[config.mk]
export PLATFORM = asap7
export DESIGN_NAME = regfile_wr_arbiter
export DESIGN_NICKNAME = d
export VERILOG_FILES = /design/src/rtl/regfile_wr_arbiter.sv
export SDC_FILE = /design/constraint.sdc
export NUM_CORES = 1
export LEC_CHECK = 0
export ABC_AREA = 0
export BUFFER_PORTS_ARGS = -buffer_cell BUFx4_ASAP7_75t_R
export CORE_ASPECT_RATIO = 0.7
export CORE_MARGIN = 1
export CORE_UTILIZATION = 52
export CORNER = WC
export CTS_BUF_LIST = BUFx4_ASAP7_75t_R BUFx8_ASAP7_75t_R
export DETAILED_ROUTE_END_ITERATION = 7
export PLACE_DENSITY = 0.8
export SLEW_MARGIN = 25
export SYNTH_ARGS = -nofsm -noshare
export SYNTH_HDL_FRONTEND = slang
export SYNTH_SLANG_ARGS = --single-unit
[constraint.sdc]
# times in ps, capacitances in fF
create_clock -name clk -period 910 [get_ports clk]
set_clock_uncertainty 10 [all_clocks]
set_input_delay 91 -clock clk [delete_from_list [all_inputs] [get_ports clk]]
set_output_delay 91 -clock clk [all_outputs]
set_load 2 [all_outputs]
[src/rtl/regfile_wr_arbiter.sv]
// Register-file write-port arbiter. The writeback stage always wins the port.
// Multi-cycle unit results wait in a small FIFO and drain in the free cycles.
// Queued results can also be looked up for RAW hazards. If the head result is
// blocked for too long, wb_stall forces a pipeline bubble so that it can drain.
//
// state | meaning
// IDLE  | head not blocked, starvation counter cleared
// WAIT  | valid head blocked by WB, counting consecutive blocked cycles
// FORCE | starvation limit hit, wb_stall held until the head resolves
module regfile_wr_arbiter #(
  parameter int XLEN         = 32,
  parameter int DEPTH        = 2,
  parameter int STARVE_LIMIT = 4
) (
  input  logic            clk,
  input  logic            rst,
  input  logic            wb_we,
  input  logic [4:0]      wb_rd,
  input  logic [XLEN-1:0] wb_data,
  input  logic            mc_valid,
  output logic            mc_ready,
  input  logic [4:0]      mc_rd,
  input  logic [XLEN-1:0] mc_data,
  output logic            rf_we,
  output logic [4:0]      rf_a3,
  output logic [XLEN-1:0] rf_wd,
  input  logic [4:0]      hz_a1,
  input  logic [4:0]      hz_a2,
  output logic            hz_stall,
  output logic            wb_stall,
  output logic            proto_err
);

  localparam int CW = $clog2(DEPTH + 1);
  localparam logic [1:0] ST_IDLE  = 2'd0;
  localparam logic [1:0] ST_WAIT  = 2'd1;
  localparam logic [1:0] ST_FORCE = 2'd2;

  // Shift-register FIFO: slot 0 is always the head. Slots at or above count
  // always hold a cleared valid bit, so valid implies present.
  logic [4:0]      q_rd     [DEPTH];
  logic [XLEN-1:0] q_data   [DEPTH];
  logic [DEPTH-1:0] q_vld;
  logic [CW-1:0]   count;

  logic [4:0]      ext_rd   [DEPTH+1];
  logic [XLEN-1:0] ext_data [DEPTH+1];
  logic [DEPTH:0]  ext_vld;
  logic [4:0]      nxt_rd   [DEPTH];
  logic [XLEN-1:0] nxt_data [DEPTH];
  logic [DEPTH-1:0] nxt_vld;
  logic [DEPTH-1:0] vld_keep;
  logic [CW-1:0]   count_nxt;
  logic [CW-1:0]   wr_idx;

  logic            wb_act;
  logic            pop;
  logic            push;
  logic            push_vld;
  logic            blocked;
  logic [1:0]      state;
  logic [3:0]      starve_cnt;
  logic [3:0]      starve_inc;

  // Port ownership, handshake and the FIFO's next contents.
  always_comb begin
    wb_act    = wb_we && (wb_rd != 5'd0);
    pop       = (count != '0) && (!q_vld[0] || !wb_act);
    mc_ready  = !rst && (count < CW'(DEPTH));
    push      = mc_valid && mc_ready;
    push_vld  = (mc_rd != 5'd0) && !(wb_act && (mc_rd == wb_rd));
    wr_idx    = count - CW'(pop);
    count_nxt = count + CW'(push) - CW'(pop);
    for (int i = 0; i < DEPTH; i++) begin
      // a younger WB write to the same rd supersedes the queued result
      vld_keep[i]    = q_vld[i] && !(wb_act && (q_rd[i] == wb_rd));
      ext_rd[i]      = q_rd[i];
      ext_data[i]    = q_data[i];
    end
    ext_rd[DEPTH]   = 5'd0;
    ext_data[DEPTH] = '0;
    ext_vld         = {1'b0, vld_keep};
    for (int i = 0; i < DEPTH; i++) begin
      if (pop) begin
        nxt_rd[i]   = ext_rd[i+1];
        nxt_data[i] = ext_data[i+1];
        nxt_vld[i]  = ext_vld[i+1];
      end else begin
        nxt_rd[i]   = q_rd[i];
        nxt_data[i] = q_data[i];
        nxt_vld[i]  = vld_keep[i];
      end
      if (push && (wr_idx == CW'(i))) begin
        nxt_rd[i]   = mc_rd;
        nxt_data[i] = mc_data;
        nxt_vld[i]  = push_vld;
      end
    end
    blocked    = wb_act && vld_keep[0];
    starve_inc = starve_cnt + 4'd1;
  end

  // Write-port mux: WB first, then a valid FIFO head.
  always_comb begin
    rf_we = 1'b0;
    rf_a3 = 5'd0;
    rf_wd = '0;
    if (!rst) begin
      if (wb_act) begin
        rf_we = 1'b1;
        rf_a3 = wb_rd;
        rf_wd = wb_data;
      end else if (q_vld[0]) begin
        rf_we = 1'b1;
        rf_a3 = q_rd[0];
        rf_wd = q_data[0];
      end
    end
  end

  // RAW lookup against queued results, using the pre-supersede valid bits.
  always_comb begin
    hz_stall = 1'b0;
    for (int i = 0; i < DEPTH; i++) begin
      if (q_vld[i] && (((hz_a1 != 5'd0) && (q_rd[i] == hz_a1)) ||
                       ((hz_a2 != 5'd0) && (q_rd[i] == hz_a2))))
        hz_stall = 1'b1;
    end
    if (rst) hz_stall = 1'b0;
  end

  // FIFO storage and occupancy.
  always_ff @(posedge clk or posedge rst) begin
    if (rst) begin
      count <= '0;
      q_vld <= '0;
      for (int i = 0; i < DEPTH; i++) begin
        q_rd[i]   <= 5'd0;
        q_data[i] <= '0;
      end
    end else begin
      count <= count_nxt;
      q_vld <= nxt_vld;
      for (int i = 0; i < DEPTH; i++) begin
        q_rd[i]   <= nxt_rd[i];
        q_data[i] <= nxt_data[i];
      end
    end
  end

  // Starvation FSM and the sticky protocol-error flag.
  always_ff @(posedge clk or posedge rst) begin
    if (rst) begin
      state      <= ST_IDLE;
      starve_cnt <= 4'd0;
      wb_stall   <= 1'b0;
      proto_err  <= 1'b0;
    end else begin
      if (wb_stall && wb_act) proto_err <= 1'b1;
      case (state)
        ST_IDLE: begin
          if (blocked) begin
            starve_cnt <= 4'd1;
            if (STARVE_LIMIT <= 1) begin
              state    <= ST_FORCE;
              wb_stall <= 1'b1;
            end else begin
              state <= ST_WAIT;
            end
          end
        end
        ST_WAIT: begin
          if (blocked) begin
            starve_cnt <= starve_inc;
            if (starve_inc >= 4'(STARVE_LIMIT)) begin
              state    <= ST_FORCE;
              wb_stall <= 1'b1;
            end
          end else begin
            state      <= ST_IDLE;
            starve_cnt <= 4'd0;
          end
        end
        ST_FORCE: begin
          if (!blocked) begin
            state      <= ST_IDLE;
            starve_cnt <= 4'd0;
            wb_stall   <= 1'b0;
          end
        end
        default: begin
          state      <= ST_IDLE;
          starve_cnt <= 4'd0;
          wb_stall   <= 1'b0;
        end
      endcase
    end
  end

endmodule

Yosys cells after proc, flatten, opt, wreduce, memory -nomap -nowiden
Index checks and enable logic that the tools add are counted.

operators by class
  add/subtract/negate cells = 4
  order comparisons = 2
  equal/unequal tests = 15
  multiplexer cells = 37
  bitwise logic cells = 1
  reductions and logical operators = 41

operators by type and width
  cell                   count
  $mux W32               7
  $eq A5 B5 Y1           7
  $mux W5                7
  $logic_and A1 B1 Y1    20
  $reduce_bool A5 Y1     4
  $mux W1                13
  $mux W4                3
  $pmux W4 S3            1
  $mux W2                4
  $ne A2 B2 Y1 const B   4
  $logic_not A1 Y1       6
  $pmux W2 S3            1
  $reduce_bool A2 Y1     3
  $add A4 B1 Y4 const B  1
  $eq A2 B1 Y1 const B   2
  $ge A4 B3 Y1 const B   1
  $logic_not A2 Y1       2
  $reduce_and A4 Y1      1
  $sub A2 B1 Y2          2
  $logic_or A1 B1 Y1     3
  $ne A3 B3 Y1 const B   1
  $pmux W1 S3            1
  $reduce_and A3 Y1      1
  $add A2 B1 Y2          1
  4 further kinds        4

storage, ports and cells
  register bits after elaboration = 86
  bits of input ports = 88
  output and inout bits = 42
  logic and storage cells = 110

Logic depth before layout (Yosys ltp)
Gate-level depths: netlist of run 1.

  depth after elaboration = 9
  depth in mapped cells = 7
  mapped depth without buffers = 5

Worst setup path before layout of run 1
No wires, ideal clock.

  path kind = input to register
  from = in rst
  to = reg q_rd, in the netlist ext_rd[5]
  library setup time = 34.0 ps
  arrival = 837.9 ps
  data required time = 866.0 ps
  setup slack = 28.0 ps
  stages = 7
  path buffers = 2
  cell sequence = INVx1 AND3x1 NAND2x1 BUFx3 BUFx6f OAI21x1 OA21x2

between the ends
  longest elaborated chain between the ends = 5
  elaborated cells between the ends (all ways) = 6
  classes of those cells = mux: 1; reduce/logical: 5

RTL lines
  item                                                  line  text
  from (decl)                                           16    input logic rst,
  $logic_not A1 Y1 (no line) *                          -
  $logic_and A1 B1 Y1 *                                 69    mc_ready = !rst && (count < CW'(DEPTH));
  $logic_and A1 B1 Y1 *                                 70    push = mc_valid && mc_ready;
  $logic_and A1 B1 Y1 *                                 93    if (push && (wr_idx == CW'(i))) begin
  $mux W5 / $reduce_bool A2 Y1 (equally long branches)  -
  to (signal, indexed assignment)                       145   q_rd[i] <= nxt_rd[i];
  to (decl)                                             41    logic [4:0] q_rd [DEPTH];

Mark *: on every way between the ends. The rest lies on a longest branch, timed or not.
A chain may end at the register's enable or synchronous reset.

Worst setup path after layout of run 1
  from = in wb_rd[4]
  to = out rf_wd[13]

between the ends
  longest elaborated chain between the ends = 4

RTL lines
  item                 line  text
  from (decl)          18    input logic [4:0] wb_rd,
  $reduce_bool A5 Y1   67    wb_act = wb_we && (wb_rd != 5'd0);
  $logic_and A1 B1 Y1  67
  $mux W32             109   if (wb_act) begin
  $mux W32             108   if (!rst) begin
  to (decl)            26    output logic [XLEN-1:0] rf_wd,

No other way between the ends.

==> impl_metrics.py, run 1 <==
metrics = {
    "worst_setup_path": {
        "worstPathArrival_ps": 556,
        "r2r_cells": 8,
        "critPathCaptureType": "primary output",
        "worstPathMaxFanout": 78,
        "worst_ep_required_time_ps": 809,
        "critPathKind": "input pin to primary output",
        "startpoint_type": "input pin",
    },
    "global_routing": {
        "grt_usage_pct": 9.76,
        "grt-ovfl-total": 0,
        "grt_pass1_vias": 5473,
        "grt_max_degree": 79,
        "grt_pass1_wl_um": 2730,
    },
    "floorplanning": {
        "die-height_um": 12.5,
        "core_area_um2": 154,
        "chipWidth_um": 17.1,
        "boundaryPins": 130,
        "die_area_um2": 214,
        "rows": 38,
        "start_util_pct": 53.7,
    },
    "routing": {
        "drt_iter0_markers": 162,
        "via_count": 5905,
        "wl_per_cell_um": 2.14,
        "drc_errors": 0,
        "ant_nets": 0,
        "finalWirelength_um": 1710,
        "routed_via_density": 7.42,
        "drt_pass1_iterations": 4,
    },
    "finish": {
        "regArea_um2": 32.6,
        "n_fill_cell": 779,
        "drive_above_1_share_pct": 47.4,
        "nets": 803,
        "antenna-diode-count": 0,
        "stdcell_count": 796,
        "layout_commonest_cell": "BUFx4",
        "syn2layout_area_growth_pct": 19.2,
        "final_cell_mix": "BUFx4, DFFASRHQNx1, TIEHIx1",
        "post-route-util_pct": 64.0,
        "multi_input_area_um2": 42.4,
    },
    "pwr": {
        "power_density_nw_per_um2": 3860,
        "p_sw_uw": 135,
        "p_seq_share_pct": 38.3,
        "switching_share_pct": 35.6,
        "intPower_uw": 244,
        "p_comb_share_pct": 49.1,
        "p_clk_share_pct": 12.6,
        "vdd_ir_drop_max_mv": 1.32,
        "p_leak_nw": 1080,
    },
    "yosys": {
        "synth-seq-cells": 86,
        "synth_top_area_share_pct": 39.4,
        "synth.avg_cell_area_um2": 0.151,
        "synth_area_leaders": "DFFASRHQNx1, AOI211x1, OA211x2",
        "syn-instance-count": 549,
        "ys_types": 32,
        "synth_top_area_cell": "DFFASRHQNx1",
        "ys_warn_count": 1,
        "synth_area_um2": 82.7,
        "ys_seq_area_share_pct": 39.4,
    },
    "clocking": {
        "htree_levels": 3,
        "numCtsBuffers": 9,
        "clock_sinks": 86,
        "path_clk_slew_ps": 41,
        "cts.path.max_buffers": 2,
        "cts_tree": "done",
        "postCtsSetupRepairBufs": 0,
        "cts_resized": 0,
        "cts_hold_buf": 0,
        "clk_latency_ps": 96,
        "ctsRootBufferMaster": "BUFx4",
    },
    "timing": {
        "fin_ws_ps": 253,
        "relSlewSlack_pct": 29.1,
        "worst_pin_slew_ps": 227,
        "finalCritPeriodShare_pct": 72.1,
        "whs_ps": 22.2,
        "fmax_mhz": 1520,
        "setup_violations": 0,
        "post-route-min-period_ps": 657,
        "drv_slew": 0,
        "rsz0062_at_grt": "false",
        "hold_viol_final": 0,
        "setup_tns_ps": 0,
    },
    "placed_design": {
        "numPortBuffers": 129,
        "placedCellCount": 774,
        "dpl.hpwl_um": 1250,
        "gp_congestion": 0.572,
        "dp_slack_ps": 245,
    },
    "run_status": {
        "status": "complete, no violations",
    },
    "min_path": {
        "hold_depth": 2,
        "hold_class": "input pin to flip-flop",
    },
    "job": {
        "cap_viol_max_count": 0,
    },
}
-- metal layers --
layer | global-route usage [%] | wire (um) | vias up
M3 | 18.1 | 799 | 443
M6 | 0 | 0 | 0
M7 | 0 | 0 | -
M2 | 23.4 | 624 | 3241
M4 | 4.39 | 229 | 64
M5 | 2.40 | 52 | 0
M1 | - | - | 2157
-- layout make-up --
| class | instances | share of cell area [%] |
|---|---|---|
| Multi-Input combinational cell | 372 | 43.0 |
| Sequential cell | 86 | 33.1 |
| Timing Repair Buffer | 147 | 15.7 |
| Tie cell | 86 | 3.82 |
| Tap cell | 76 | 2.25 |
| Clock buffer | 10 | 1.04 |
| Inverter | 13 | 0.621 |
| Clock inverter | 6 | 0.459 |
-- flip-flops by register name, indices dropped and copies added (netlist names) --
| signal | flops |
|---|---|
| count | 2 |
| ext_data | 64 |
| ext_rd | 10 |
| proto_err | 1 |
| q_vld | 2 |
| starve_cnt | 4 |
| state | 2 |
| wb_stall | 1 |
-- worst max-delay path: stages --
cell and delay [ps]:
BUFx4 41, OR5x2 113, NAND2x2 29, BUFx5 109
NAND2x1 29, OA211x2 65, BUFx4 45
-- synth_stat cells --
cell type / number
BUFx5: 1
AO32x1: 2
NAND2x1: 44
BUFx4f: 1
BUFx2: 44
OA22x2: 1
INVx1: 13
OR3x1: 6
OR5x1: 5
OA211x2: 40
XNOR2x2: 11
NOR2x1: 2
XOR2x2: 25
AND3x1: 11
AOI21x1: 3
OR4x1: 2
OA21x2: 45
BUFx12f: 3
AOI211x1: 37
OR5x2: 1
AO221x1: 1
BUFx3: 21
AO21x1: 35
AO21x2: 8
OAI21x1: 39
TIEHIx1: 1
NAND3x2: 1
NAND2x2: 1
BUFx6f: 7
AND2x2: 43
AND4x1: 9
DFFASRHQNx1: 86
-- cells by family (layout without fill, tap and decap cells) --
logic type / after synthesis / after routing / share of synthesized area [%]
AO/OA/AOI/OAI: 211 / 211 / 30.3
AND/OR/NAND/NOR: 125 / 125 / 14.0
buffers and inverters: 90 / 176 / 9.26
flip-flops: 86 / 86 / 39.4
XOR/XNOR: 36 / 36 / 6.99
other: 1 / 86 / 0.0529
-- power groups by stage --
stage	logic [mW]	registers, mW	clock network, mW
5_1_grt	0.195	0.148	0.0515
4_1_cts	0.184	0.145	0.0484
6_report	0.187	0.145	0.0480
3_5_place_dp	0.184	0.147	0
3_3_place_gp	0.180	0.147	0
2_1_floorplan	0.164	0.142	0
-- through the flow --
step / power, mW / instance area, um2
6_report: 0.380 / 98.5
5_1_grt: 0.395 / 98.5
4_1_cts: 0.378 / 97.4
3_5_place_dp: 0.331 / 96.0
3_3_place_gp: 0.327 / 95.7
2_1_floorplan: 0.306 / 86.4
-- worst paths after layout --
path                           endpoint  slack [ps]   startpoint
setup / recovery              rf_wd[13]         253     wb_rd[4]
hold reg to reg               proto_err          72    proto_err
hold / removal             ext_data[85]          22  mc_data[21]
setup reg to reg           ext_data[46]         380     q_vld[0]
max in group asynchronous      q_vld[0]         612          rst
min in group asynchronous  ext_data[65]          36          rst
Power figures use the tool's default switching activity.
==> run 2: changes to the inputs <==
- CORE_UTILIZATION: 52 -> 58
- PLACE_DENSITY: 0.8 -> 0.84
- clock period: 910 -> 660 ps (I/O delays scaled with it)
==> impl_metrics.py, run 2 (same netlist as run 1, synthesis figures left out) <==
metrics = {
    "finish": {
        "stdcell_count": 825,
        "final_cell_mix": "BUFx4, DFFASRHQNx1, TIEHIx1",
        "syn2layout_area_growth_pct": 22.3,
        "post-route-util_pct": 73.2,
        "largest_register_ffs": 64,
        "antenna-diode-count": 0,
        "drive_above_1_share_pct": 49.7,
        "nets": 836,
        "postLayoutCellArea_um2": 101,
        "layout_commonest_cell": "BUFx4",
    },
    "min_path": {
        "hold_start": "mc_rd[4]",
        "hold_depth": 2,
        "hold-path-endpoint": "ext_rd[14]",
        "hold_class": "input pin to flip-flop",
    },
    "worst_setup_path": {
        "startpoint_type": "input pin",
        "timing.rr.end": "ext_data[49]",
        "worstPathArrival_ps": 493,
        "worst_ep_required_time_ps": 584,
        "r2r-start": "q_vld[0]",
        "worstPathMaxFanout": 50,
        "critPathCaptureType": "primary output",
        "critPathKind": "input pin to primary output",
        "r2r_cells": 6,
        "reg2reg_slack_ps": 182,
    },
    "timing": {
        "drv_slew": 0,
        "post-route-min-period_ps": 569,
        "finalCritPeriodShare_pct": 86.2,
        "setup_violations": 0,
        "setup_tns_ps": 0,
        "whs_ps": 8.04,
        "rsz0062_at_grt": "false",
        "hold_viol_final": 0,
        "fmax_mhz": 1760,
        "relSlewSlack_pct": 30.5,
        "worst_pin_slew_ps": 222,
    },
    "pwr": {
        "power_density_nw_per_um2": 5240,
        "vdd_ir_drop_max_mv": 1.87,
        "p_leak_nw": 1110,
    },
    "clocking": {
        "htree_levels": 3,
        "cts_tree": "done",
        "ctsRootBufferMaster": "BUFx4",
        "postCtsSetupRepairBufs": 0,
        "path_clk_slew_ps": 41,
        "clk_latency_ps": 96,
        "cts_resized": 0,
        "numCtsBuffers": 9,
        "clock_sinks": 86,
        "cts.path.max_buffers": 2,
    },
    "global_routing": {
        "grtUsagem4_pct": 3.32,
        "grt-ovfl-total": 0,
        "grt_pass1_wl_um": 2730,
        "m2_usage_pct": 25.1,
        "use_m3_pct": 20.1,
        "grt_max_degree": 51,
        "grt_pass1_vias": 5620,
        "top_usage_layer": "M2",
        "grt_usage_pct": 10.5,
    },
    "placed_design": {
        "place_area_um2": 96.8,
        "placedCellCount": 773,
        "dpl.hpwl_um": 1230,
        "numPortBuffers": 129,
        "gp_congestion": 0.579,
    },
    "routing": {
        "drt_pass1_iterations": 4,
        "drc_errors": 0,
        "drt_iter0_markers": 201,
        "wl_per_cell_um": 2.05,
        "via_count": 6019,
        "finalWirelength_um": 1690,
        "ant_nets": 0,
        "routed_via_density": 7.30,
    },
    "floorplanning": {
        "die_area_um2": 195,
        "die-height_um": 12.0,
        "rows": 36,
        "chipWidth_um": 16.3,
        "boundaryPins": 130,
        "start_util_pct": 59.9,
        "core_area_um2": 138,
    },
    "run_status": {
        "status": "complete, no violations",
    },
    "job": {
        "cap_viol_max_count": 0,
    },
}
run 2: cell count changes in the layout (fill, tap and decap cells not counted):
cell and delta:
INVx4 +3, INVx5 -1, BUFx10 -4, BUFx4 -1, BUFx2 +34, BUFx4f -1
BUFx6f +2, BUFx16f +2, INVx2 -3, INVx6 +1, BUFx8 +1
run 2: cell type report:
type | instances | area [um2]
Inverter | 13 | 0.612
Multi-Input combinational cell | 372 | 42.4
Clock buffer | 10 | 1.09
Timing Repair Buffer | 180 | 18.0
Fill cell | 680 | 37.0
Tap cell | 72 | 2.10
Clock inverter | 6 | 0.554
Sequential cell | 86 | 32.6
Tie cell | 86 | 3.76
run 2: stage by stage:
stage	power (mW)	setup slack [ps]
6_report	0.529	91.1
3_3_place_gp	0.452	111
3_5_place_dp	0.458	105
2_1_floorplan	0.422	51.9
5_1_grt	0.549	82.5
4_1_cts	0.529	103
run 2: how the worst max path moves through the flow:
stage / start / to / slack, ps
after detailed placement: wb_rd[4] / rf_wd[28] / 105
final: wb_rd[4] / rf_a3[1] / 91
after global placement: wb_rd[4] / rf_wd[29] / 111
after floorplan: rst / ext_rd[5] / 52
after CTS: ext_rd[10] / hz_stall / 103
after global routing: wb_rd[4] / rf_wd[26] / 83
run 2: layer usage:
metal  routed length [um]  part of all wire [%]
M3                    807                    48
M4                    193                    11
M2                    620                    37
M5                     68                   4.0
M6                      0                     0
M7                      0                     0
run 2: report_power, final:
group          internal [mW]  switching, mW  leakage [nW]
logic                  0.153          0.106           898
clock network         0.0273         0.0435          27.3
registers              0.160         0.0386           184
run 2: worst max-delay path, stage by stage:
cell and delay, ps:
BUFx4 41, OR5x2 114, NAND2x2 33, BUFx5 81
NAND2x1 26, OA211x2 62, BUFx4 44
run 2: timing repair:
action	CTS	global route
endpoints found under the setup margin	0	0
hold endpoints to repair	33	14
hold buffers	25	11
==> run 3: changes to the inputs <==
- CTS_BUF_LIST: BUFx4_ASAP7_75t_R BUFx8_ASAP7_75t_R -> BUFx8_ASAP7_75t_R
- GPL_TIMING_DRIVEN: default -> 0
==> impl_metrics.py, run 3 (same netlist as run 1, synthesis figures left out) <==
metrics = {
    "timing": {
        "setup_violations": 0,
        "relSlewSlack_pct": 65.3,
        "rsz0062_at_grt": "false",
        "setup_tns_ps": 0,
        "hold_viol_final": 0,
        "fin_ws_ps": 57.1,
        "worst_pin_slew_ps": 111,
        "finalCritPeriodShare_pct": 91.4,
        "post-route-min-period_ps": 603,
        "drv_slew": 0,
        "fmax_mhz": 1660,
    },
    "finish": {
        "syn2layout_area_growth_pct": 26.6,
        "final_cell_mix": "BUFx4, DFFASRHQNx1, TIEHIx1",
        "largest_register_ffs": 64,
        "nets": 864,
        "layout_commonest_cell": "BUFx4",
        "drive_above_1_share_pct": 51.3,
        "n_fill_cell": 666,
        "post-route-util_pct": 75.8,
        "postLayoutCellArea_um2": 105,
        "antenna-diode-count": 0,
    },
    "floorplanning": {
        "boundaryPins": 130,
        "core_area_um2": 138,
        "die-height_um": 12.0,
        "die_area_um2": 195,
        "start_util_pct": 59.9,
        "rows": 36,
        "chipWidth_um": 16.3,
    },
    "min_path": {
        "hold_class": "input pin to async pin",
    },
    "run_status": {
        "status": "complete, no violations",
    },
    "routing": {
        "drc_errors": 0,
        "drt_iter0_markers": 187,
        "finalWirelength_um": 1870,
        "routed_via_density": 7.44,
        "wl_per_cell_um": 2.20,
        "via_count": 6337,
        "ant_nets": 0,
        "drt_pass1_iterations": 4,
    },
    "clocking": {
        "cts_hold_buf": 0,
        "numCtsBuffers": 9,
        "clock_sinks": 86,
        "cts_resized": 0,
        "clk_latency_ps": 77,
        "postCtsSetupRepairBufs": 0,
        "path_clk_slew_ps": 25,
        "htree_levels": 3,
        "cts_tree": "done",
        "ctsRootBufferMaster": "BUFx8",
        "cts.path.max_buffers": 2,
    },
    "worst_setup_path": {
        "cp_top_family": "buffers and inverters",
        "worstPathMaxFanout": 10,
        "worstPathArrival_ps": 527,
        "critPathKind": "input pin to primary output",
        "path_buf_inv": 5,
        "critPathCaptureType": "primary output",
        "cpPeakStageDelay_ps": 114,
        "crit_chain": "BUFx4, OR5x2, NAND2x2, AOI21x1, BUFx3, BUFx2, OA211x2, BUFx2, BUFx4",
        "worst_ep_required_time_ps": 584,
        "startpoint_type": "input pin",
        "cpMaxStageDelayCell": "OR5x2",
    },
    "global_routing": {
        "grt_usage_pct": 11.8,
        "grt_pass1_vias": 5883,
        "grt-ovfl-total": 0,
        "grt_pass1_wl_um": 2980,
        "grt_max_degree": 37,
    },
    "pwr": {
        "vdd_ir_drop_max_mv": 1.97,
        "finalPower_uw": 571,
        "p_leak_nw": 1210,
        "power_density_nw_per_um2": 5460,
    },
    "placed_design": {
        "numPortBuffers": 129,
        "place_area_um2": 102,
        "dpl.hpwl_um": 1440,
        "gp_congestion": 0.570,
        "dp_slack_ps": 63.9,
    },
    "job": {
        "cap_viol_max_count": 0,
    },
}
run 3: cell types whose count changed in the layout (fill, tap and decap cells not counted), sizes merged:
cell	previous run	this run
BUF	190	220
INV	19	16
run 3: stage by stage:
step                hold WS, ps  instances
finish                     9.56        852
global route               6.95        852
CTS                        9.20        852
detailed placement         72.8        837
global placement           71.5        835
floorplan                  66.6        634
run 3: path summary, 6_finish.rpt:
path	to	cells after the start	from	slack [ps]
setup / recovery	rf_wd[17]	9	wb_rd[4]	57
hold / removal	q_vld[0]	2	rst	10
setup reg to reg	ext_rd[6]	7	q_vld[0]	190
hold reg to reg	proto_err	1	proto_err	72
max in group asynchronous	ext_data[82]	3	rst	538
min in group clk	ext_data[93]	2	mc_data[29]	21
run 3: per-layer routing:
layer	part of all wire [%]	vias up	routed length [um]	track usage [%]
M7	0	-	0	0
M6	0	0	0	0
M5	3.6	2	67	3.41
M4	13	74	248	3.46
M3	48	524	897	23.0
M2	35	3459	659	28.0
M1	-	2278	-	-
run 3: area by class of cell:
class	count	area, um2	area share, %
plain buffers	77	7.09	6.77
clock buffers	12	2.10	2.01
clock inverters	3	0.219	0.209
inverters	13	0.627	0.599
multi-input cells	372	42.4	40.5
flip-flops and latches	86	32.6	31.2
well taps	72	2.10	2.01
tie cells	86	3.76	3.59
repair buffers	131	13.8	13.2
run 3: report_power, final:
group          internal, mW  total [mW]  switching (mW)
clock network        0.0495      0.0906          0.0411
logic                 0.167       0.281           0.113
registers             0.161       0.199          0.0376
run 3: worst reg2reg max path, stage by stage (launching register included):
cell	delay, ps
DFFASRHQNx1	100
INVx1	67
AND4x1	72
NAND2x1	30
BUFx3	58
BUFx6f	49
OAI21x1	19
OA21x2	37
